File: config.mk
export PLATFORM = ihp-sg13g2
export DESIGN_NAME = alu_arbiter_flat
export DESIGN_NICKNAME = d
export VERILOG_FILES = /design/src/rtl/alu_arbiter_if.sv /design/src/rtl/alu_arbiter.sv /design/src/flat_wrapper.sv
export SDC_FILE = /design/constraint.sdc
export NUM_CORES = 1
export LEC_CHECK = 0
export BUFFER_PORTS_ARGS = -buffer_cell sg13g2_buf_4
export CELL_PAD_IN_SITES_DETAIL_PLACEMENT = 1
export CELL_PAD_IN_SITES_GLOBAL_PLACEMENT = 1
export CORE_MARGIN = 20
export CORE_UTILIZATION = 39
export DETAILED_ROUTE_END_ITERATION = 10
export PLACE_DENSITY_LB_ADDON = 0.1
export SKIP_CTS_REPAIR_TIMING = 1
export SYNTH_ARGS = -nofsm -noshare
export SYNTH_HDL_FRONTEND = slang
export SYNTH_SLANG_ARGS = --single-unit
File: constraint.sdc
create_clock -name clk -period 1.1 [get_ports clk]
set_input_delay 0.165 -clock clk [delete_from_list [all_inputs] [get_ports clk]]
set_output_delay 0.165 -clock clk [all_outputs]
set_load 0.1 [all_outputs]
File: src/rtl/alu_arbiter_if.sv
// alu_arbiter_if: one requester channel of the shared-ALU arbiter.
// Request side carries operands and op-code; response side returns result and branch.
interface alu_arbiter_if #(
   parameter int DATA_W = 32,
   parameter int CTRL_W = 4
);
   logic              req_valid;
   logic              req_ready;
   logic [DATA_W-1:0] req_data0;
   logic [DATA_W-1:0] req_data1;
   logic [CTRL_W-1:0] req_ctrl;
   logic              rsp_valid;
   logic              rsp_ready;
   logic [DATA_W-1:0] rsp_result;
   logic              rsp_branch;

   modport master (
      output req_valid, req_data0, req_data1, req_ctrl, rsp_ready,
      input  req_ready, rsp_valid, rsp_result, rsp_branch
   );

   modport slave (
      input  req_valid, req_data0, req_data1, req_ctrl, rsp_ready,
      output req_ready, rsp_valid, rsp_result, rsp_branch
   );
endinterface

File: src/rtl/alu_arbiter.sv
// alu_arbiter: round-robin share of one ALU between the execute path (p0)
// and the branch/compare path (p1).
// Ports:
//   clk, reset      - clock; synchronous active-high reset
//   p0, p1          - requester channels (request + response handshakes)
//   alu_reset       - ALU reset, mirrors reset
//   alu_data0/1     - registered operands to the ALU
//   alu_ctrl        - registered op-code to the ALU
//   alu_result      - ALU result, combinational from alu_*
//   alu_branch      - ALU branch flag
//   op_count        - completed response handshakes, wrapping
module alu_arbiter #(
   parameter int DATA_W = 32,
   parameter int CTRL_W = 4,
   parameter int CNT_W  = 16
) (
   input  logic              clk,
   input  logic              reset,
   alu_arbiter_if.slave      p0,
   alu_arbiter_if.slave      p1,
   output logic              alu_reset,
   output logic [DATA_W-1:0] alu_data0,
   output logic [DATA_W-1:0] alu_data1,
   output logic [CTRL_W-1:0] alu_ctrl,
   input  logic [DATA_W-1:0] alu_result,
   input  logic              alu_branch,
   output logic [CNT_W-1:0]  op_count
);

   typedef enum logic [1:0] {
      IDLE = 2'd0,
      EXEC = 2'd1,
      RESP = 2'd2
   } state_e;

   state_e            state_q, state_d;
   logic              owner_q, owner_d;
   logic              last_q, last_d;
   logic [DATA_W-1:0] a_q, a_d;
   logic [DATA_W-1:0] b_q, b_d;
   logic [CTRL_W-1:0] op_q, op_d;
   logic              vld0_q, vld0_d;
   logic              vld1_q, vld1_d;
   logic [DATA_W-1:0] res0_q, res0_d;
   logic [DATA_W-1:0] res1_q, res1_d;
   logic              br0_q, br0_d;
   logic              br1_q, br1_d;
   logic [CNT_W-1:0]  op_count_q, op_count_d;

   logic              win;
   logic              idle;
   logic              rdy0;
   logic              rdy1;
   logic              acc;
   logic              rsp_hs;

   // Lone valid port wins; on a tie the port that did not win last goes.
   always_comb begin
      win = p1.req_valid;
      if (p0.req_valid && p1.req_valid) begin
         win = ~last_q;
      end
   end

   assign idle = (state_q == IDLE) && !reset;
   assign rdy0 = idle && p0.req_valid && !win;
   assign rdy1 = idle && p1.req_valid && win;
   assign acc  = rdy0 | rdy1;

   assign rsp_hs = owner_q ? (vld1_q && p1.rsp_ready)
                           : (vld0_q && p0.rsp_ready);

   always_comb begin
      state_d    = state_q;
      owner_d    = owner_q;
      last_d     = last_q;
      a_d        = a_q;
      b_d        = b_q;
      op_d       = op_q;
      vld0_d     = vld0_q;
      vld1_d     = vld1_q;
      res0_d     = res0_q;
      res1_d     = res1_q;
      br0_d      = br0_q;
      br1_d      = br1_q;
      op_count_d = op_count_q;
      unique case (state_q)
         IDLE: begin
            if (acc) begin
               a_d     = win ? p1.req_data0 : p0.req_data0;
               b_d     = win ? p1.req_data1 : p0.req_data1;
               op_d    = win ? p1.req_ctrl  : p0.req_ctrl;
               owner_d = win;
               last_d  = win;
               state_d = EXEC;
            end
         end
         EXEC: begin
            // ALU output has settled from the registered operands.
            if (owner_q) begin
               res1_d = alu_result;
               br1_d  = alu_branch;
               vld1_d = 1'b1;
            end else begin
               res0_d = alu_result;
               br0_d  = alu_branch;
               vld0_d = 1'b1;
            end
            state_d = RESP;
         end
         RESP: begin
            if (rsp_hs) begin
               vld0_d     = 1'b0;
               vld1_d     = 1'b0;
               op_count_d = op_count_q + 1'b1;
               state_d    = IDLE;
            end
         end
         default: begin
            state_d = IDLE;
         end
      endcase
   end

   always_ff @(posedge clk) begin
      if (reset) begin
         state_q    <= IDLE;
         owner_q    <= 1'b0;
         last_q     <= 1'b1;
         a_q        <= '0;
         b_q        <= '0;
         op_q       <= '0;
         vld0_q     <= 1'b0;
         vld1_q     <= 1'b0;
         res0_q     <= '0;
         res1_q     <= '0;
         br0_q      <= 1'b0;
         br1_q      <= 1'b0;
         op_count_q <= '0;
      end else begin
         state_q    <= state_d;
         owner_q    <= owner_d;
         last_q     <= last_d;
         a_q        <= a_d;
         b_q        <= b_d;
         op_q       <= op_d;
         vld0_q     <= vld0_d;
         vld1_q     <= vld1_d;
         res0_q     <= res0_d;
         res1_q     <= res1_d;
         br0_q      <= br0_d;
         br1_q      <= br1_d;
         op_count_q <= op_count_d;
      end
   end

   assign p0.req_ready  = rdy0;
   assign p0.rsp_valid  = vld0_q;
   assign p0.rsp_result = res0_q;
   assign p0.rsp_branch = br0_q;

   assign p1.req_ready  = rdy1;
   assign p1.rsp_valid  = vld1_q;
   assign p1.rsp_result = res1_q;
   assign p1.rsp_branch = br1_q;

   assign alu_reset = reset;
   assign alu_data0 = a_q;
   assign alu_data1 = b_q;
   assign alu_ctrl  = op_q;
   assign op_count  = op_count_q;

endmodule

File: src/flat_wrapper.sv
// flat-port wrapper written by rule: the top's interface ports become plain ports
module alu_arbiter_flat 
#(
   parameter int DATA_W = 32,
   parameter int CTRL_W = 4,
   parameter int CNT_W  = 16
)
  (clk, reset, alu_reset, alu_data0, alu_data1, alu_ctrl, alu_result, alu_branch, op_count, p0_req_valid, p0_req_data0, p0_req_data1, p0_req_ctrl, p0_rsp_ready, p0_req_ready, p0_rsp_valid, p0_rsp_result, p0_rsp_branch, p1_req_valid, p1_req_data0, p1_req_data1, p1_req_ctrl, p1_rsp_ready, p1_req_ready, p1_rsp_valid, p1_rsp_result, p1_rsp_branch);
  alu_arbiter_if #(.DATA_W(DATA_W), .CTRL_W(CTRL_W)) p0_i ();
  alu_arbiter_if #(.DATA_W(DATA_W), .CTRL_W(CTRL_W)) p1_i ();
  input  logic clk;
  input  logic reset;
  output logic alu_reset;
  output logic [DATA_W-1:0] alu_data0;
  output logic [DATA_W-1:0] alu_data1;
  output logic [CTRL_W-1:0] alu_ctrl;
  input  logic [DATA_W-1:0] alu_result;
  input  logic alu_branch;
  output logic [CNT_W-1:0] op_count;
  input wire logic [$bits(p0_i.req_valid)-1:0] p0_req_valid;
  input wire logic [$bits(p0_i.req_data0)-1:0] p0_req_data0;
  input wire logic [$bits(p0_i.req_data1)-1:0] p0_req_data1;
  input wire logic [$bits(p0_i.req_ctrl)-1:0] p0_req_ctrl;
  input wire logic [$bits(p0_i.rsp_ready)-1:0] p0_rsp_ready;
  output wire logic [$bits(p0_i.req_ready)-1:0] p0_req_ready;
  output wire logic [$bits(p0_i.rsp_valid)-1:0] p0_rsp_valid;
  output wire logic [$bits(p0_i.rsp_result)-1:0] p0_rsp_result;
  output wire logic [$bits(p0_i.rsp_branch)-1:0] p0_rsp_branch;
  input wire logic [$bits(p1_i.req_valid)-1:0] p1_req_valid;
  input wire logic [$bits(p1_i.req_data0)-1:0] p1_req_data0;
  input wire logic [$bits(p1_i.req_data1)-1:0] p1_req_data1;
  input wire logic [$bits(p1_i.req_ctrl)-1:0] p1_req_ctrl;
  input wire logic [$bits(p1_i.rsp_ready)-1:0] p1_rsp_ready;
  output wire logic [$bits(p1_i.req_ready)-1:0] p1_req_ready;
  output wire logic [$bits(p1_i.rsp_valid)-1:0] p1_rsp_valid;
  output wire logic [$bits(p1_i.rsp_result)-1:0] p1_rsp_result;
  output wire logic [$bits(p1_i.rsp_branch)-1:0] p1_rsp_branch;
  assign p0_i.req_valid = p0_req_valid;
  assign p0_i.req_data0 = p0_req_data0;
  assign p0_i.req_data1 = p0_req_data1;
  assign p0_i.req_ctrl = p0_req_ctrl;
  assign p0_i.rsp_ready = p0_rsp_ready;
  assign p0_req_ready = p0_i.req_ready;
  assign p0_rsp_valid = p0_i.rsp_valid;
  assign p0_rsp_result = p0_i.rsp_result;
  assign p0_rsp_branch = p0_i.rsp_branch;
  assign p1_i.req_valid = p1_req_valid;
  assign p1_i.req_data0 = p1_req_data0;
  assign p1_i.req_data1 = p1_req_data1;
  assign p1_i.req_ctrl = p1_req_ctrl;
  assign p1_i.rsp_ready = p1_rsp_ready;
  assign p1_req_ready = p1_i.req_ready;
  assign p1_rsp_valid = p1_i.rsp_valid;
  assign p1_rsp_result = p1_i.rsp_result;
  assign p1_rsp_branch = p1_i.rsp_branch;
  alu_arbiter #(.DATA_W(DATA_W), .CTRL_W(CTRL_W), .CNT_W(CNT_W)) u_core (.clk(clk), .reset(reset), .p0(p0_i), .p1(p1_i), .alu_reset(alu_reset), .alu_data0(alu_data0), .alu_data1(alu_data1), .alu_ctrl(alu_ctrl), .alu_result(alu_result), .alu_branch(alu_branch), .op_count(op_count));
endmodule
File: ihp-sg13g2_excerpts/config.mk
# From ihp-sg13g2/config.mk (excerpt)
# A value set with ?= is a default, which the design's own settings replace.
export DONT_USE_CELLS += \
sg13g2_lgcp_1 \
sg13g2_sighold \
sg13g2_slgcp_1 \
sg13g2_dfrbp_2
export CORE_MARGIN ?= 17.5
export PLACE_DENSITY ?= 0.65
export MIN_ROUTING_LAYER    ?= Metal2
export MAX_ROUTING_LAYER    ?= Metal5
File: ihp-sg13g2_excerpts/tech.lef
# From ihp-sg13g2/lef/sg13g2_tech.lef (excerpt)
LAYER Metal2
  TYPE ROUTING ;
  DIRECTION VERTICAL ;
  PITCH 0.48 ;
  WIDTH 0.20 ;
END Metal2
LAYER Metal3
  TYPE ROUTING ;
  DIRECTION HORIZONTAL ;
  PITCH 0.42 ;
  WIDTH 0.20 ;
END Metal3
LAYER Metal4
  TYPE ROUTING ;
  DIRECTION VERTICAL ;
  PITCH 0.48 ;
  WIDTH 0.20 ;
END Metal4
LAYER Metal5
  TYPE ROUTING ;
  DIRECTION HORIZONTAL ;
  PITCH 0.42 ;
  WIDTH 0.20 ;
END Metal5
# From ihp-sg13g2/lef/sg13g2_stdcell.lef (excerpt)
SITE CoreSite
  CLASS CORE ;
  SIZE 0.48 BY 3.78 ;
END CoreSite
File: ihp-sg13g2_excerpts/setRC.tcl
# From ihp-sg13g2/setRC.tcl (excerpt)
# Resistance in kohm and capacitance in pF, per um of wire. Final timing uses extracted values instead.
set_layer_rc -layer Metal2 -resistance 2.53519E-03 -capacitance 1.69121E-04
set_layer_rc -layer Metal3 -resistance 1.54329E-03 -capacitance 1.82832E-04
set_layer_rc -layer Metal4 -resistance 6.31424E-04 -capacitance 1.66454E-04
set_layer_rc -layer Metal5 -resistance 6.84051E-04 -capacitance 8.57431E-05
set_wire_rc -signal -resistance 2.07259E-03 -capacitance 1.73072E-04
set_wire_rc -clock -resistance 2.48603E-03 -capacitance 1.44812E-04
File: ihp-sg13g2_excerpts/cells.lib
/* An excerpt, not the whole library; the values are those that the flow read. Cells: for some kinds
   of gate, the type with the most instances after synthesis of the first run. It also covers part
   of the worst setup path after layout of the first run. Some of that path's arcs have their delay
   table, with only the index points near the path's slews and loads. The other tables are samples,
   cut to their first index points. Other cells, attributes and tables are omitted. */
/* ihp-sg13g2/lib/sg13g2_stdcell_typ_1p20V_25C.lib */
library (sg13g2_stdcell_typ_1p20V_25C) {
  delay_model : table_lookup;
  capacitive_load_unit (1,pf);
  leakage_power_unit : "1pW";
  time_unit : "1ns";
  voltage_unit : "1V";
  input_threshold_pct_fall : 50;
  input_threshold_pct_rise : 50;
  nom_temperature : 25;
  nom_voltage : 1.2;
  output_threshold_pct_fall : 50;
  output_threshold_pct_rise : 50;
  slew_lower_threshold_pct_fall : 20;
  slew_lower_threshold_pct_rise : 20;
  slew_upper_threshold_pct_fall : 80;
  slew_upper_threshold_pct_rise : 80;
  operating_conditions (sg13g2_stdcell_typ_1p20V_25C) {
    process : 1;
    temperature : 25;
    voltage : 1.2;
  }
  power_lut_template (POWER_7x7ds1) {
    variable_1 : input_transition_time;
    variable_2 : total_output_net_capacitance;
  }
  lu_table_template (TIMING_DELAY_7x7ds1) {
    variable_1 : input_net_transition;
    variable_2 : total_output_net_capacitance;
  }
  power_lut_template (passive_POWER_7x1ds1) {
    variable_1 : input_transition_time;
  }
  cell (sg13g2_a21oi_1) {
    area : 9.072;
    cell_leakage_power : 114.477;
    pin (Y) {
      direction : "output";
      function : "!((A1*A2)+B1)";
      max_capacitance : 0.3;
      internal_power () {
        related_pin : "B1";
        rise_power (POWER_7x7ds1) {
          index_1 ("0.0186, 0.0966");
          index_2 ("0.001, 0.0234, 0.039");
          values ( \
            "0.00220478, 0.00264468, 0.0026041", \
            "0.00214634, 0.00240001, 0.00244723" \
          );
        }
      }
    }
    pin (A1) {
      direction : "input";
      capacitance : 0.00301392;
    }
    pin (A2) {
      direction : "input";
      capacitance : 0.00304949;
    }
    pin (B1) {
      direction : "input";
      capacitance : 0.00287829;
    }
  }
  cell (sg13g2_and2_2) {
    area : 10.8864;
    pin (X) {
      direction : "output";
      function : "(A*B)";
      max_capacitance : 0.6;
      timing () {
        related_pin : "B";
        timing_sense : positive_unate;
        timing_type : combinational;
        cell_fall (TIMING_DELAY_7x7ds1) {
          index_1 ("0.0186, 0.0966, 0.174");
          index_2 ("0.001, 0.0468");
          values ( \
            "0.074497, 0.139171", \
            "0.114146, 0.179688", \
            "0.142229, 0.209803" \
          );
        }
      }
    }
    pin (A) {
      direction : "input";
      capacitance : 0.00253864;
    }
    pin (B) {
      direction : "input";
      capacitance : 0.00255322;
    }
  }
  cell (sg13g2_buf_16) {
    area : 45.36;
    pin (X) {
      direction : "output";
      function : "A";
      max_capacitance : 4.8;
      timing () {
        related_pin : "A";
        timing_sense : positive_unate;
        timing_type : combinational;
        cell_fall (TIMING_DELAY_7x7ds1) {
          index_1 ("0.0186, 0.0966");
          index_2 ("0.001, 0.3744");
          values ( \
            "0.0631229, 0.12956", \
            "0.100157, 0.167888" \
          );
        }
      }
    }
    pin (A) {
      direction : "input";
      capacitance : 0.0170499;
    }
  }
  cell (sg13g2_buf_8) {
    area : 23.5872;
    pin (X) {
      direction : "output";
      function : "A";
      max_capacitance : 2.4;
      timing () {
        related_pin : "A";
        timing_sense : positive_unate;
        timing_type : combinational;
        cell_fall (TIMING_DELAY_7x7ds1) {
          index_1 ("0.0186, 0.0966, 0.174");
          index_2 ("0.001, 0.1872, 0.312");
          values ( \
            "0.0630408, 0.128584, 0.164302", \
            "0.100198, 0.166951, 0.202729", \
            "0.124937, 0.193854, 0.229647" \
          );
        }
      }
    }
    pin (A) {
      direction : "input";
      capacitance : 0.00856578;
    }
  }
  cell (sg13g2_dfrbpq_1) {
    area : 48.9888;
    cell_leakage_power : 510.516;
    pin (Q) {
      direction : "output";
      function : "IQ";
      max_capacitance : 0.3;
    }
    pin (CLK) {
      direction : "input";
      capacitance : 0.00276968;
      internal_power () {
        rise_power (passive_POWER_7x1ds1) {
          index_1 ("0.0186, 0.0966, 0.174");
          values ( \
            "0.0110468, 0.0106605, 0.0106869" \
          );
        }
      }
    }
    pin (D) {
      direction : "input";
      capacitance : 0.00141962;
    }
    pin (RESET_B) {
      direction : "input";
      capacitance : 0.00508666;
    }
    ff (IQ,IQN) {
      clear : "RESET_B'";
      clocked_on : "CLK";
      next_state : "D";
    }
  }
  cell (sg13g2_dfrbpq_2) {
    area : 50.8032;
    pin (Q) {
      direction : "output";
      function : "IQ";
      max_capacitance : 0.6;
      timing () {
        related_pin : "CLK";
        timing_sense : non_unate;
        timing_type : rising_edge;
        cell_rise (TIMING_DELAY_7x7ds1) {
          index_1 ("0.0186, 0.0966");
          index_2 ("0.001, 0.0468");
          values ( \
            "0.167479, 0.239245", \
            "0.205028, 0.276785" \
          );
        }
      }
    }
    pin (CLK) {
      direction : "input";
      capacitance : 0.00277906;
    }
    pin (D) {
      direction : "input";
      capacitance : 0.00142328;
    }
    pin (RESET_B) {
      direction : "input";
      capacitance : 0.00513072;
    }
    ff (IQ,IQN) {
      clear : "RESET_B'";
      clocked_on : "CLK";
      next_state : "D";
    }
  }
  cell (sg13g2_nand2_1) {
    area : 7.2576;
    cell_leakage_power : 81.2456;
    pin (Y) {
      direction : "output";
      function : "!(A*B)";
      max_capacitance : 0.3;
    }
    pin (A) {
      direction : "input";
      capacitance : 0.00288593;
    }
    pin (B) {
      direction : "input";
      capacitance : 0.00297812;
    }
  }
  cell (sg13g2_nand2_2) {
    area : 10.8864;
    pin (Y) {
      direction : "output";
      function : "!(A*B)";
      max_capacitance : 0.6;
      timing () {
        related_pin : "B";
        timing_sense : negative_unate;
        timing_type : combinational;
        cell_fall (TIMING_DELAY_7x7ds1) {
          index_1 ("0.0186, 0.0966");
          index_2 ("0.001, 0.0468, 0.078");
          values ( \
            "0.0335398, 0.133185, 0.199677", \
            "0.0573555, 0.170153, 0.237361" \
          );
        }
      }
    }
    pin (A) {
      direction : "input";
      capacitance : 0.00559162;
    }
    pin (B) {
      direction : "input";
      capacitance : 0.00571313;
    }
  }
}
# Word-level counts from Yosys, hierarchy flattened
# Cells that the tools add are included.
[totals] ff_bits=156 word_cells=55 input_bits=175
[op_classes] reduce_logical=19 muxes=13 bitwise_logic=3 n_addsub=1 eq_ne=6
[op_table] operator="2-to-1 mux 32 bit" count=2
[op_table] operator="adder 16 x 1 -> 16 bit (second input constant)" count=1
[op_table] operator="AND reduction 2 bit" count=5
[op_table] operator="logical AND 1 bit" count=8
[op_table] operator="inequality test 2 x 1 -> 1 bit (second input constant)" count=3
[op_table] operator="case mux 2 bit (3 select lines)" count=1
[op_table] operator="AND reduction 3 bit" count=2
[op_table] operator="2-to-1 mux 1 bit" count=5
[op_table] operator="2-to-1 mux 2 bit" count=2
[op_table] operator="2-to-1 mux 4 bit" count=1
[op_table] operator="case mux 1 bit (2 select lines)" count=2
[op_table] operator="== test 2 x 1 -> 1 bit (second input constant)" count=1
[op_table] operator="== test 2 bit (second input constant)" count=1
[op_table] operator="zero test 1 bit" count=2
[op_table] operator="zero test 2 bit" count=1
[op_table] operator="inequality test 2 bit (second input constant)" count=1
[op_table] operator="inverter 1 bit" count=2
[op_table] operator="nonzero test 2 bit" count=1
[op_table] operator="OR 1 bit" count=1

# Logic depth before layout (Yosys ltp)
# Gate-level depths: netlist of the first run.
[depth] word_depth=7 mapped_depth=9 ltp_nobuf=5

# Worst setup path before layout of the first run
# Ideal clock, no wire load.
[synth_timing] kind="reg-to-reg" from="register u_core.op_count_q[1], in the netlist u_core.op_count[1]" to="register u_core.op_count_q[15], in the netlist u_core.op_count[15]" path_slack_ps=-346 stages_incl_launch_ff=7 t_arrival_ps=1323 path_buffers=2 required_time_ps=978 cell_sequence="dfrbpq_1 -> buf_8 -> and3_1 -> buf_8 -> nand4_1 -> nor3_1 -> mux2_1"
[synth_via] elab_chain_len=1
[synth_rtl] item="start: declaration" line="alu_arbiter.sv:48" source="logic [CNT_W-1:0] op_count_q, op_count_d;"
[synth_rtl] item="start signal: assignment" line="alu_arbiter.sv:153" source="op_count_q <= op_count_d;"
[synth_rtl] item="adder 16 x 1 -> 16 bit" line="alu_arbiter.sv:115" source="op_count_d = op_count_q + 1'b1;"
# No other way between the ends.
# A chain may end at the register's enable or synchronous reset.

# Final worst setup path of the first run
[layout_timing] from="register u_core.last_q" to="output p1_req_ready"
[layout_via] elab_chain_len=3
[layout_rtl] item="start: declaration" line="alu_arbiter.sv:38" source="logic last_q, last_d;"
[layout_rtl] item="start signal: assignment" line="alu_arbiter.sv:143" source="last_q <= last_d;"
[layout_rtl] item="inverter 1 bit" line="alu_arbiter.sv:61" source="win = ~last_q;"
[layout_rtl] item="2-to-1 mux 1 bit" line="alu_arbiter.sv:60" source="if (p0.req_valid && p1.req_valid) begin"
[layout_rtl] item="logical AND 1 bit" line="alu_arbiter.sv:67" source="assign rdy1 = idle && p1.req_valid && win;"
[layout_rtl] item="end: declaration" line="flat_wrapper.sv:34" source="output wire logic [$bits(p1_i.req_ready)-1:0] p1_req_ready;"
# No other way between the ends.

# Use of the excerpt's cells after synthesis of the first run
[synth_cells_by_type] cell="dfrbpq_1" count=156 area_um2=7642.3
[synth_cells_by_type] cell="a21oi_1" count=146 area_um2=1324.5
[synth_cells_by_type] cell="nand2_1" count=142 area_um2=1030.6
[synth_cells_by_type] cell="buf_8" count=6 area_um2=141.5
[synth_cells_by_type] cell="types not in the excerpt (26)" count=507 area_um2=4510.6
[synth_cells_by_type] cell="all cells" count=957 area_um2=14649.4

# Worst setup path after layout of the first run, arc by arc
# With extracted wires. A load is pins plus wire; the timer also models wire resistance, so a delay can differ from the table's value at that load.
[layout_path_start] kind="reg-to-output" launch_clock_arrival_ns=0.3626
[layout_path_arcs] cell="dfrbpq_2" arc="CLK -> Q" edge_in_out="rise -> rise" wire_delay_in_ns=0.0000 in_slew_ns=0.0244 fanout=3 load_cap_pF=0.0152 arc_delay_ns=0.1925 out_arrival_ns=0.5551
[layout_path_arcs] cell="nand2_2" arc="B -> Y" edge_in_out="rise -> fall" wire_delay_in_ns=0.0001 in_slew_ns=0.0440 fanout=2 load_cap_pF=0.0179 arc_delay_ns=0.0796 out_arrival_ns=0.6348
[layout_path_arcs] cell="buf_8" arc="A -> X" edge_in_out="fall -> fall" wire_delay_in_ns=0.0001 in_slew_ns=0.0655 fanout=2 load_cap_pF=0.0083 arc_delay_ns=0.0880 out_arrival_ns=0.7228
[layout_path_arcs] cell="and2_2" arc="B -> X" edge_in_out="fall -> fall" wire_delay_in_ns=0.0000 in_slew_ns=0.0205 fanout=3 load_cap_pF=0.0162 arc_delay_ns=0.0968 out_arrival_ns=0.8197
[layout_path_arcs] cell="and2_2" arc="B -> X" edge_in_out="fall -> fall" wire_delay_in_ns=0.0002 in_slew_ns=0.0391 fanout=1 load_cap_pF=0.0216 arc_delay_ns=0.1137 out_arrival_ns=0.9336
[layout_path_arcs] cell="buf_16" arc="A -> X" edge_in_out="fall -> fall" wire_delay_in_ns=0.0005 in_slew_ns=0.0475 fanout=1 load_cap_pF=0.1092 arc_delay_ns=0.0942 out_arrival_ns=1.0284
[layout_path_end] t_arrival_ns=1.0324 required_time_ns=0.9350 path_slack_ns=-0.0974

==> impl_metrics.json, run 1 <==
{
  "status": "finished with violations",
  "failed_checks": "max-fanout violations, negative setup slack",
  "r2r_start": "u_core.state_q[1]",
  "critPathKind": "flop to primary output",
  "p_int_w": 0.0140,
  "ir_worst_vdd_uv": 21400,
  "tns_ns": -1.21,
  "clkPwrFrac_pct": 34.3,
  "powerDensity_nw_per_um2": 738,
  "syn_avg_cell_area_um2": 15.3,
  "seq_area_frac_synth_pct": 52.2,
  "die_x_um": 234,
  "multiInputGateArea_um2": 6400,
  "coreArea_um2": 36600,
  "grt_usage_pct": 10.7,
  "clkSinkCount": 156,
  "drt-pass1-iter-count": 4,
  "maxCapViolations": 0,
  "start_kind": "flop",
  "rows": 50,
  "critPathRequiredTime_ns": 0.94,
  "seq_power_share_pct": 45.0,
  "vias": 8683,
  "area_delta_synth_final_pct": 70.7,
  "start_util_pct": 40.1,
  "wl_per_cell_um": 29.5,
  "gp_congestion": 0.598,
  "io_buffer_count": 329,
  "drv_slew": 0,
  "die_area_um2": 54700,
  "drive_above_1_share_pct": 35.4,
  "regArea_um2": 7670,
  "period_minus_slack_ns": 1.20,
  "cts_tree": "done",
  "setup_slack_ns": -0.0973,
  "cts_buffers": 49,
  "grt_max_degree": 17,
  "ys.flop_type": "dfrbpq_1",
  "grt_first_pass_wirelength_um": 66100,
  "drv_fanout": 1,
  "clkTransAtPathRegs_ns": 0.03,
  "wl_um": 48400,
  "grt_pass1_vias": 8992,
  "clock_skew_ns": 0.0100,
  "grt_overflow": 0,
  "grt_setup_unrepaired": "yes",
  "yosysWarnings": 1,
  "hold_violations": 0,
  "fillers": 2333,
  "slowest_stage": "dfrbpq_2",
  "critPathArrivalTime_ns": 1.03,
  "finish.net_count": 1811,
  "setup_viol": 37,
  "ant_nets": 0,
  "fmaxAchievable_ghz": 0.835,
  "holdCritPathClass": "input pin to flop",
  "cts-root-buf": "buf_8",
  "crit_chain": "nand2_2, buf_8, and2_2, and2_2, buf_16",
  "final_util_pct": 68.4,
  "syn_area_um2": 14600,
  "place_hpwl_um": 36700,
  "min_from": "p0_req_data1[3]",
  "synth_cell_types": 30,
  "dp_slack_ns": -0.0459,
  "combPwrFrac_pct": 20.7,
  "drt_iter0_markers": 419,
  "p_switching_w": 0.00449,
  "antenna_found_initial": 0,
  "slew_headroom_pct": 90.3,
  "cp_max_fo": 3,
  "n_antenna_cell": 0,
  "critPathMaxStageDelay_ns": 0.19,
  "power.leakage_nw": 765,
  "clk_latency_ns": 0.37,
  "p_sw_share_pct": 24.3,
  "finalCritPeriodShare_pct": 109,
  "h-tree-depth": 5,
  "syn_inst": 957,
  "die_y_um": 234,
  "end_kind": "primary output",
  "clk_path_buf_depth": 3,
  "synth.ff_latch_count": 156,
  "ios": 330,
  "taps": 0,
  "crit_buf_inv": 2,
  "cp_top_family": "simple AND/OR/NAND/NOR gates",
  "startpoint": "u_core.last_q",
  "worst_hold_slack_ns": 0.0567,
  "via_per_inst": 5.29,
  "drc": 0,
  "tightest_slew_ns": 0.243,
  "crit_top_cell": "and2_2"
}
metal layers:
metal   vias up  track usage [%]  routed length, µm
Metal1     4514                -                  -
Metal2     4043             27.0              27200
Metal3      126             16.7              20400
Metal4        0            0.120                846
Metal5        -                0                  0
power groups by stage:
stage	logic (W)	registers [W]	clock network [W]
2_1_floorplan	0.000859	0.00952	0
4_1_cts	0.00337	0.00831	0.00638
5_1_grt	0.00402	0.00833	0.00667
3_5_place_dp	0.00335	0.00837	0
3_3_place_gp	0.00331	0.00836	0
6_report	0.00382	0.00831	0.00633
Yosys cell counts, types with 3 or more instances:
| cell type | number | area share [%] |
|---|---|---|
| buf_4 | 5 | 0.50 |
| buf_2 | 23 | 1.4 |
| and3_1 | 70 | 6.1 |
| o21ai_1 | 9 | 0.56 |
| nand4_1 | 5 | 0.37 |
| dfrbpq_1 | 156 | 52 |
| buf_8 | 6 | 0.97 |
| inv_1 | 71 | 2.6 |
| nand2b_1 | 3 | 0.19 |
| nor2_1 | 82 | 4.1 |
| a21oi_1 | 146 | 9.0 |
| nor3_1 | 141 | 8.7 |
| or3_1 | 3 | 0.26 |
| nand3_1 | 6 | 0.37 |
| mux2_1 | 5 | 0.62 |
| buf_1 | 53 | 2.6 |
| nand2_1 | 142 | 7.0 |
| and2_1 | 6 | 0.37 |
| nand3b_1 | 5 | 0.43 |
| nor2b_1 | 8 | 0.50 |
cells in the final DEF, fill, tap and decap left out, types with 3 or more instances in the layout:
| cell type | synthesis | layout |
|---|---|---|
| buf_8 | 6 | 66 |
| tiehi | 1 | 156 |
| nand2b_1 | 3 | 3 |
| and2_2 | 0 | 3 |
| and3_1 | 70 | 69 |
| and2_1 | 6 | 3 |
| buf_1 | 53 | 108 |
| buf_4 | 5 | 345 |
| mux2_1 | 5 | 5 |
| buf_2 | 23 | 33 |
| a21oi_2 | 1 | 6 |
| or3_1 | 3 | 3 |
| nand4_1 | 5 | 5 |
| nor2b_1 | 8 | 7 |
| nor2_1 | 82 | 81 |
| nor3_1 | 141 | 65 |
| dfrbpq_2 | 0 | 16 |
| o21ai_1 | 9 | 9 |
| nand3b_1 | 5 | 5 |
| buf_16 | 0 | 26 |
| dfrbpq_1 | 156 | 140 |
| nand3_1 | 6 | 6 |
| inv_1 | 71 | 75 |
| nand2_1 | 142 | 140 |
| dlygate4sd3_1 | 0 | 33 |
| a21oi_1 | 146 | 141 |
| nor3_2 | 1 | 77 |
area by class of cell:
class | count | share of cell area (%)
clock inverters | 4 | 0.0871
multi-input cells | 641 | 25.6
clock buffers | 51 | 6.07
inverters | 72 | 1.68
tie cells | 156 | 4.53
flip-flops and latches | 156 | 30.7
repair buffers | 560 | 31.4
flip-flops by register name, summed over array words and instances (netlist names):
| signal | flops |
|---|---|
| u_core.last_q | 1 |
| u_core.p0.rsp_branch | 1 |
| u_core.op_count | 16 |
| u_core.state_q | 2 |
| u_core.alu_data0 | 32 |
| u_core.p0.rsp_result | 32 |
| u_core.owner_q | 1 |
| u_core.p0.rsp_valid | 1 |
| u_core.alu_ctrl | 4 |
| u_core.alu_data1 | 32 |
| u_core.p1.rsp_branch | 1 |
| u_core.p1.rsp_valid | 1 |
| u_core.p1.rsp_result | 32 |
logic make-up (layout without fill, tap and decap cells):
group	count (synthesis)	count (layout)	share of synthesized area (%)
xor+xnor	2	2	0.198
other cells	1	156	0.0495
mux	5	5	0.619
simple gates	476	476	28.9
buf+inv	159	687	8.22
compound gates	158	158	9.86
flops	156	156	52.2
path summary, 6_finish.rpt:
| check | end | slack [ns] | depth (start not counted) |
|---|---|---|---|
| setup / recovery | p1_req_ready | -0.1 | 5 |
| hold / removal | u_core.alu_data1[3] | 0.06 | 5 |
| setup reg to reg | u_core.alu_data1[10] | -0.09 | 9 |
| hold reg to reg | u_core.p1.rsp_result[8] | 0.30 | 2 |
worst register-to-register path, stage by stage (launching register included):
cell	delay, ns
dfrbpq_2	0.19
nor3_2	0.12
buf_1	0.10
nand2b_1	0.08
buf_8	0.13
buf_8	0.09
buf_16	0.08
buf_16	0.07
nor3_2	0.13
nor3_1	0.07
through the flow:
step,cell area [µm²],power [W],std cells
after floorplan,15800,0.0104,1112
after global placement,21500,0.0117,1524
after detailed placement,21500,0.0117,1524
after CTS,23000,0.0181,1579
after global routing,25000,0.0190,1640
final,25000,0.0185,1640
Power figures use the tool's default switching activity.
==> inputs of run 2 (changes only) <==
--- a/config.mk
+++ b/config.mk
@@ -9,7 +9,7 @@
 export CELL_PAD_IN_SITES_DETAIL_PLACEMENT = 1
 export CELL_PAD_IN_SITES_GLOBAL_PLACEMENT = 1
 export CORE_MARGIN = 20
-export CORE_UTILIZATION = 39
+export CORE_UTILIZATION = 42
 export DETAILED_ROUTE_END_ITERATION = 10
 export PLACE_DENSITY_LB_ADDON = 0.1
 export SKIP_CTS_REPAIR_TIMING = 1
==> constraint.sdc (replaced) <==
create_clock -name clk -period 1.43 [get_ports clk]
set_input_delay 0.2145 -clock clk [delete_from_list [all_inputs] [get_ports clk]]
set_output_delay 0.2145 -clock clk [all_outputs]
set_load 0.1 [all_outputs]
==> run 2 against run 1 <==
The run ends with max-fanout violations unresolved. Critical path depth up 1. Cell count shrank 6.4%. Die area down 5.9%. Wire length decreased by 5.0%. Sequential share of layout area is 3.6 points higher.
==> impl_metrics.json, run 2 (same netlist as run 1, synthesis figures left out) <==
{
  "start_kind": "flop",
  "drive_above_1_share_pct": 26.3,
  "wl_per_cell_um": 30.0,
  "die_y_um": 227,
  "slew_headroom_pct": 88.7,
  "clkSinkCount": 156,
  "metal2_usage_pct": 31.0,
  "grt_setup_unrepaired": "no",
  "setup_slack_ns": 0.108,
  "wl_metal3_um": 19100,
  "taps": 0,
  "n_antenna_cell": 0,
  "cts-root-buf": "buf_8",
  "fmaxAchievable_ghz": 0.756,
  "failed_checks": "max-fanout violations",
  "final_common_cell": "buf_4",
  "fillers": 2255,
  "cts_buffers": 49,
  "maxCapViolations": 0,
  "metal4_usage_pct": 0.453,
  "most-common-layout-cells": "buf_4, tiehi, dfrbpq_1",
  "critPathRequiredTime_ns": 1.67,
  "clock_skew_ns": 0.00595,
  "ios": 330,
  "grt_use_metal3_pct": 17.3,
  "wl_um": 46000,
  "drt-pass1-iter-count": 4,
  "h-tree-depth": 5,
  "dp_cells": 1478,
  "hold_violations": 0,
  "period_minus_slack_ns": 1.32,
  "cts_tree": "done",
  "clkTransAtPathRegs_ns": 0.03,
  "io_buffer_count": 329,
  "grt_usage_pct": 11.8,
  "wl_metal4_um": 1350,
  "finish.net_count": 1707,
  "grt_max_degree": 17,
  "ant_nets": 0,
  "holdCritPathClass": "input pin to flop",
  "finalCritPeriodShare_pct": 92.5,
  "drc": 0,
  "end_kind": "flop",
  "power.leakage_nw": 724,
  "tightest_slew_ns": 0.283,
  "start_util_pct": 43.4,
  "rows": 48,
  "critPathKind": "flop to flop",
  "grt_first_pass_wirelength_um": 68400,
  "drv_fanout": 1,
  "routedLengthmetal2_um": 25500,
  "stdcell_count": 1535,
  "clk_latency_ns": 0.37,
  "clk_path_buf_depth": 3,
  "gp_congestion": 0.588,
  "drt_iter0_markers": 454,
  "ir_worst_vdd_uv": 10800,
  "via_per_inst": 5.46,
  "tns_ns": 0,
  "area_delta_synth_final_pct": 52.4,
  "critPathArrivalTime_ns": 1.57,
  "cp_max_fo": 8,
  "powerDensity_nw_per_um2": 615,
  "antenna_found_initial": 0,
  "grt_overflow": 0,
  "status": "finished with violations",
  "vias": 8378,
  "drv_slew": 0,
  "dp_slack_ns": 0.0949,
  "die_area_um2": 51400,
  "setup_viol": 0,
  "place_hpwl_um": 36700,
  "coreArea_um2": 33800,
  "gr-max-usage-layer": "Metal2",
  "grt_pass1_vias": 8946,
  "die_x_um": 227
}
==> run 2: metal layers <==
layer | part of all wire, % | vias up
Metal3 | 42 | 139
Metal4 | 2.9 | 0
Metal1 | - | 4304
Metal5 | 0 | -
Metal2 | 55 | 3935
==> run 2: final cells by class <==
type                    count  area, µm²  share of cell area (%)
repair buffers            456       5820                    26.1
clock inverters             4       21.8                  0.0975
tie cells                 156       1130                    5.07
flip-flops and latches    156       7640                    34.2
inverters                  72        397                    1.78
clock buffers              50       1510                    6.77
multi-input cells         641       5800                    26.0
==> run 2: metrics by stage <==
step           total power (W)  utilization [%]  area (µm²)  hold WS [ns]
3_5_place_dp           0.00891             61.4       20700         0.293
4_1_cts                 0.0138             65.9       22300      -0.00384
5_1_grt                 0.0141             66.1       22300      0.000313
3_3_place_gp           0.00885             61.4       20700         0.288
6_report                0.0137             66.1       22300        0.0196
2_1_floorplan          0.00798                -       15800         0.271
==> run 2: critical path: stages, from the launching register on <==
cell and delay, ns:
dfrbpq_1 0.24, nor3_2 0.15, nand2b_1 0.20, buf_1 0.17, buf_1 0.19, nor3_1 0.19, nor3_1 0.06
==> run 2: power by group <==
part / internal (W) / switching (W) / total, W
Sequential: 0.00628 / 0.000116 / 0.00639
Combinational: 0.000812 / 0.00168 / 0.00250
Clock: 0.00333 / 0.00151 / 0.00484
Total: 0.0104 / 0.00331 / 0.0137
==> run 2: path summary, 6_finish.rpt <==
kind                            from                       to  slack (ns)  depth (start not counted)
min                    alu_result[5]  u_core.p1.rsp_result[5]        0.02                          3
max                u_core.state_q[1]      u_core.alu_data1[3]        0.11                          6
min reg2reg  u_core.p1.rsp_result[5]  u_core.p1.rsp_result[5]        0.30                          2
max reg2reg        u_core.state_q[1]      u_core.alu_data1[3]        0.11                          6
==> inputs of run 3 (changes only) <==
==> constraint.sdc (replaced) <==
create_clock -name clk -period 1.43 [get_ports clk]
set_input_delay 0.143 -clock clk [delete_from_list [all_inputs] [get_ports clk]]
set_output_delay 0.143 -clock clk [all_outputs]
set_load 0.1 [all_outputs]
==> run 3 against run 2 <==
The flow still finishes with violations (max-fanout violations). Global-route usage down 0.19 points. Die area stayed put. Worst hold slack gained 0.031 ns. Non-clock buffer count increased by 32. Worst setup slack got worse by 0.035 ns. Largest cell class unchanged. Largest power group unchanged.
==> impl_metrics.json, run 3 (same netlist as run 1, synthesis figures left out) <==
{
  "n_antenna_cell": 0,
  "critPathMaxStageDelay_ns": 0.28,
  "multiInputGateArea_um2": 5800,
  "taps": 0,
  "critPathKind": "flop to flop",
  "tightest_slew_ns": 0.274,
  "io_buffer_count": 329,
  "reg2reg_depth": 5,
  "r2r_slack_ns": 0.07,
  "power.leakage_nw": 696,
  "place_hpwl_um": 36000,
  "setup_slack_ns": 0.0727,
  "drv_fanout": 1,
  "powerDensity_nw_per_um2": 610,
  "antenna_found_initial": 0,
  "ios": 330,
  "slowest_stage": "nor2b_1",
  "critPathArrivalTime_ns": 1.56,
  "finalCritPeriodShare_pct": 94.9,
  "die_x_um": 227,
  "vias": 8679,
  "crit_buf_inv": 1,
  "fmaxAchievable_ghz": 0.737,
  "start_kind": "flop",
  "regArea_um2": 7640,
  "setup_viol": 0,
  "hold_violations": 0,
  "clkSinkCount": 156,
  "slew_headroom_pct": 89.1,
  "clk_latency_ns": 0.38,
  "ant_nets": 0,
  "clkTransAtPathRegs_ns": 0.03,
  "grt_pass1_vias": 8847,
  "maxCapViolations": 0,
  "grt_max_degree": 17,
  "failed_checks": "max-fanout violations",
  "dp_slack_ns": 0.159,
  "finish.net_count": 1739,
  "cts-root-buf": "buf_8",
  "drc": 0,
  "clk_path_buf_depth": 3,
  "h-tree-depth": 5,
  "grt_overflow": 0,
  "wl_um": 49300,
  "cp_max_fo": 7,
  "area_delta_synth_final_pct": 55.7,
  "final_common_cell": "buf_4",
  "cts_buffers": 49,
  "cp_top_family": "simple AND/OR/NAND/NOR gates",
  "fillers": 2243,
  "wl_per_cell_um": 31.4,
  "via_per_inst": 5.54,
  "min_path_cells": 5,
  "period_minus_slack_ns": 1.36,
  "rows": 48,
  "coreArea_um2": 33800,
  "post_dp_cell_area_um2": 20700,
  "crit_cells": 5,
  "crit_chain": "nor2b_2, nor2b_1, buf_1, nand2_1, a21oi_1",
  "drive_above_1_share_pct": 25.4,
  "drt_iter0_markers": 526,
  "clock_skew_ns": 0.0131,
  "grt_usage_pct": 11.6,
  "end_kind": "flop",
  "status": "finished with violations",
  "critPathRequiredTime_ns": 1.64,
  "holdCritPathClass": "input pin to flop",
  "final_util_pct": 67.5,
  "grt_first_pass_wirelength_um": 67400,
  "gp_congestion": 0.593,
  "start_util_pct": 43.4,
  "most-common-layout-cells": "buf_4, tiehi, dfrbpq_1",
  "final_area_um2": 22800,
  "cts_tree": "done",
  "drt-pass1-iter-count": 4,
  "die_area_um2": 51400,
  "ir_worst_vdd_uv": 13300,
  "die_y_um": 227,
  "drv_slew": 0
}
## run 3: changes by cell type in the layout (fill, tap and decap cells not counted)
cell	previous run	this run
dlygate4sd3_1	3	33
nor2_1	81	82
nor2_2	1	0
buf_2	15	10
buf_4	330	332
buf_1	105	112
buf_8	37	35
## run 3: area by class of cell
type                       instances  share of cell area (%)
clock inverter                     4                  0.0955
clock buffer                      50                    6.63
inverter                          72                    1.74
multi-input combinational        641                    25.4
tie                              156                    4.96
sequential                       156                    33.5
timing repair buffer             488                    27.6
## run 3: stage by stage
stage	instances	hold WS, ns	setup TNS, ns	total power (W)
2_1_floorplan	1112	0.249	0	0.00798
3_3_place_gp	1480	0.289	0	0.00884
3_5_place_dp	1480	0.293	0	0.00888
4_1_cts	1534	-0.0800	0	0.0138
5_1_grt	1567	0.0373	-0.000574	0.0143
6_report	1567	0.0504	0	0.0139
## run 3: final timing paths
kind,endpoint,startpoint
setup / recovery,u_core.p0.rsp_result[9],u_core.state_q[0]
hold / removal,u_core.alu_data0[9],p0_req_data0[9]
setup reg to reg,u_core.p0.rsp_result[9],u_core.state_q[0]
hold reg to reg,u_core.p0.rsp_result[21],u_core.p0.rsp_result[21]
## run 3: tightest hold or removal path, cell delays in order
cell and delay [ns]:
buf_4 0.06, inv_1 0.03, a21oi_1 0.03, nor3_1 0.08, nor3_1 0.05
## run 3: metal layers
layer	global-route usage, %	up-vias	routed length (µm)
Metal5	0	-	3
Metal4	0.743	2	1870
Metal3	17.0	192	19900
Metal2	30.2	4106	27400
Metal1	-	4379	-
## run 3: power by group
group / total, W / switching, W / internal, W
sequential: 0.00639 / 0.000120 / 0.00627
combinational: 0.00255 / 0.00171 / 0.000848
clock: 0.00495 / 0.00162 / 0.00333
total: 0.0139 / 0.00345 / 0.0105
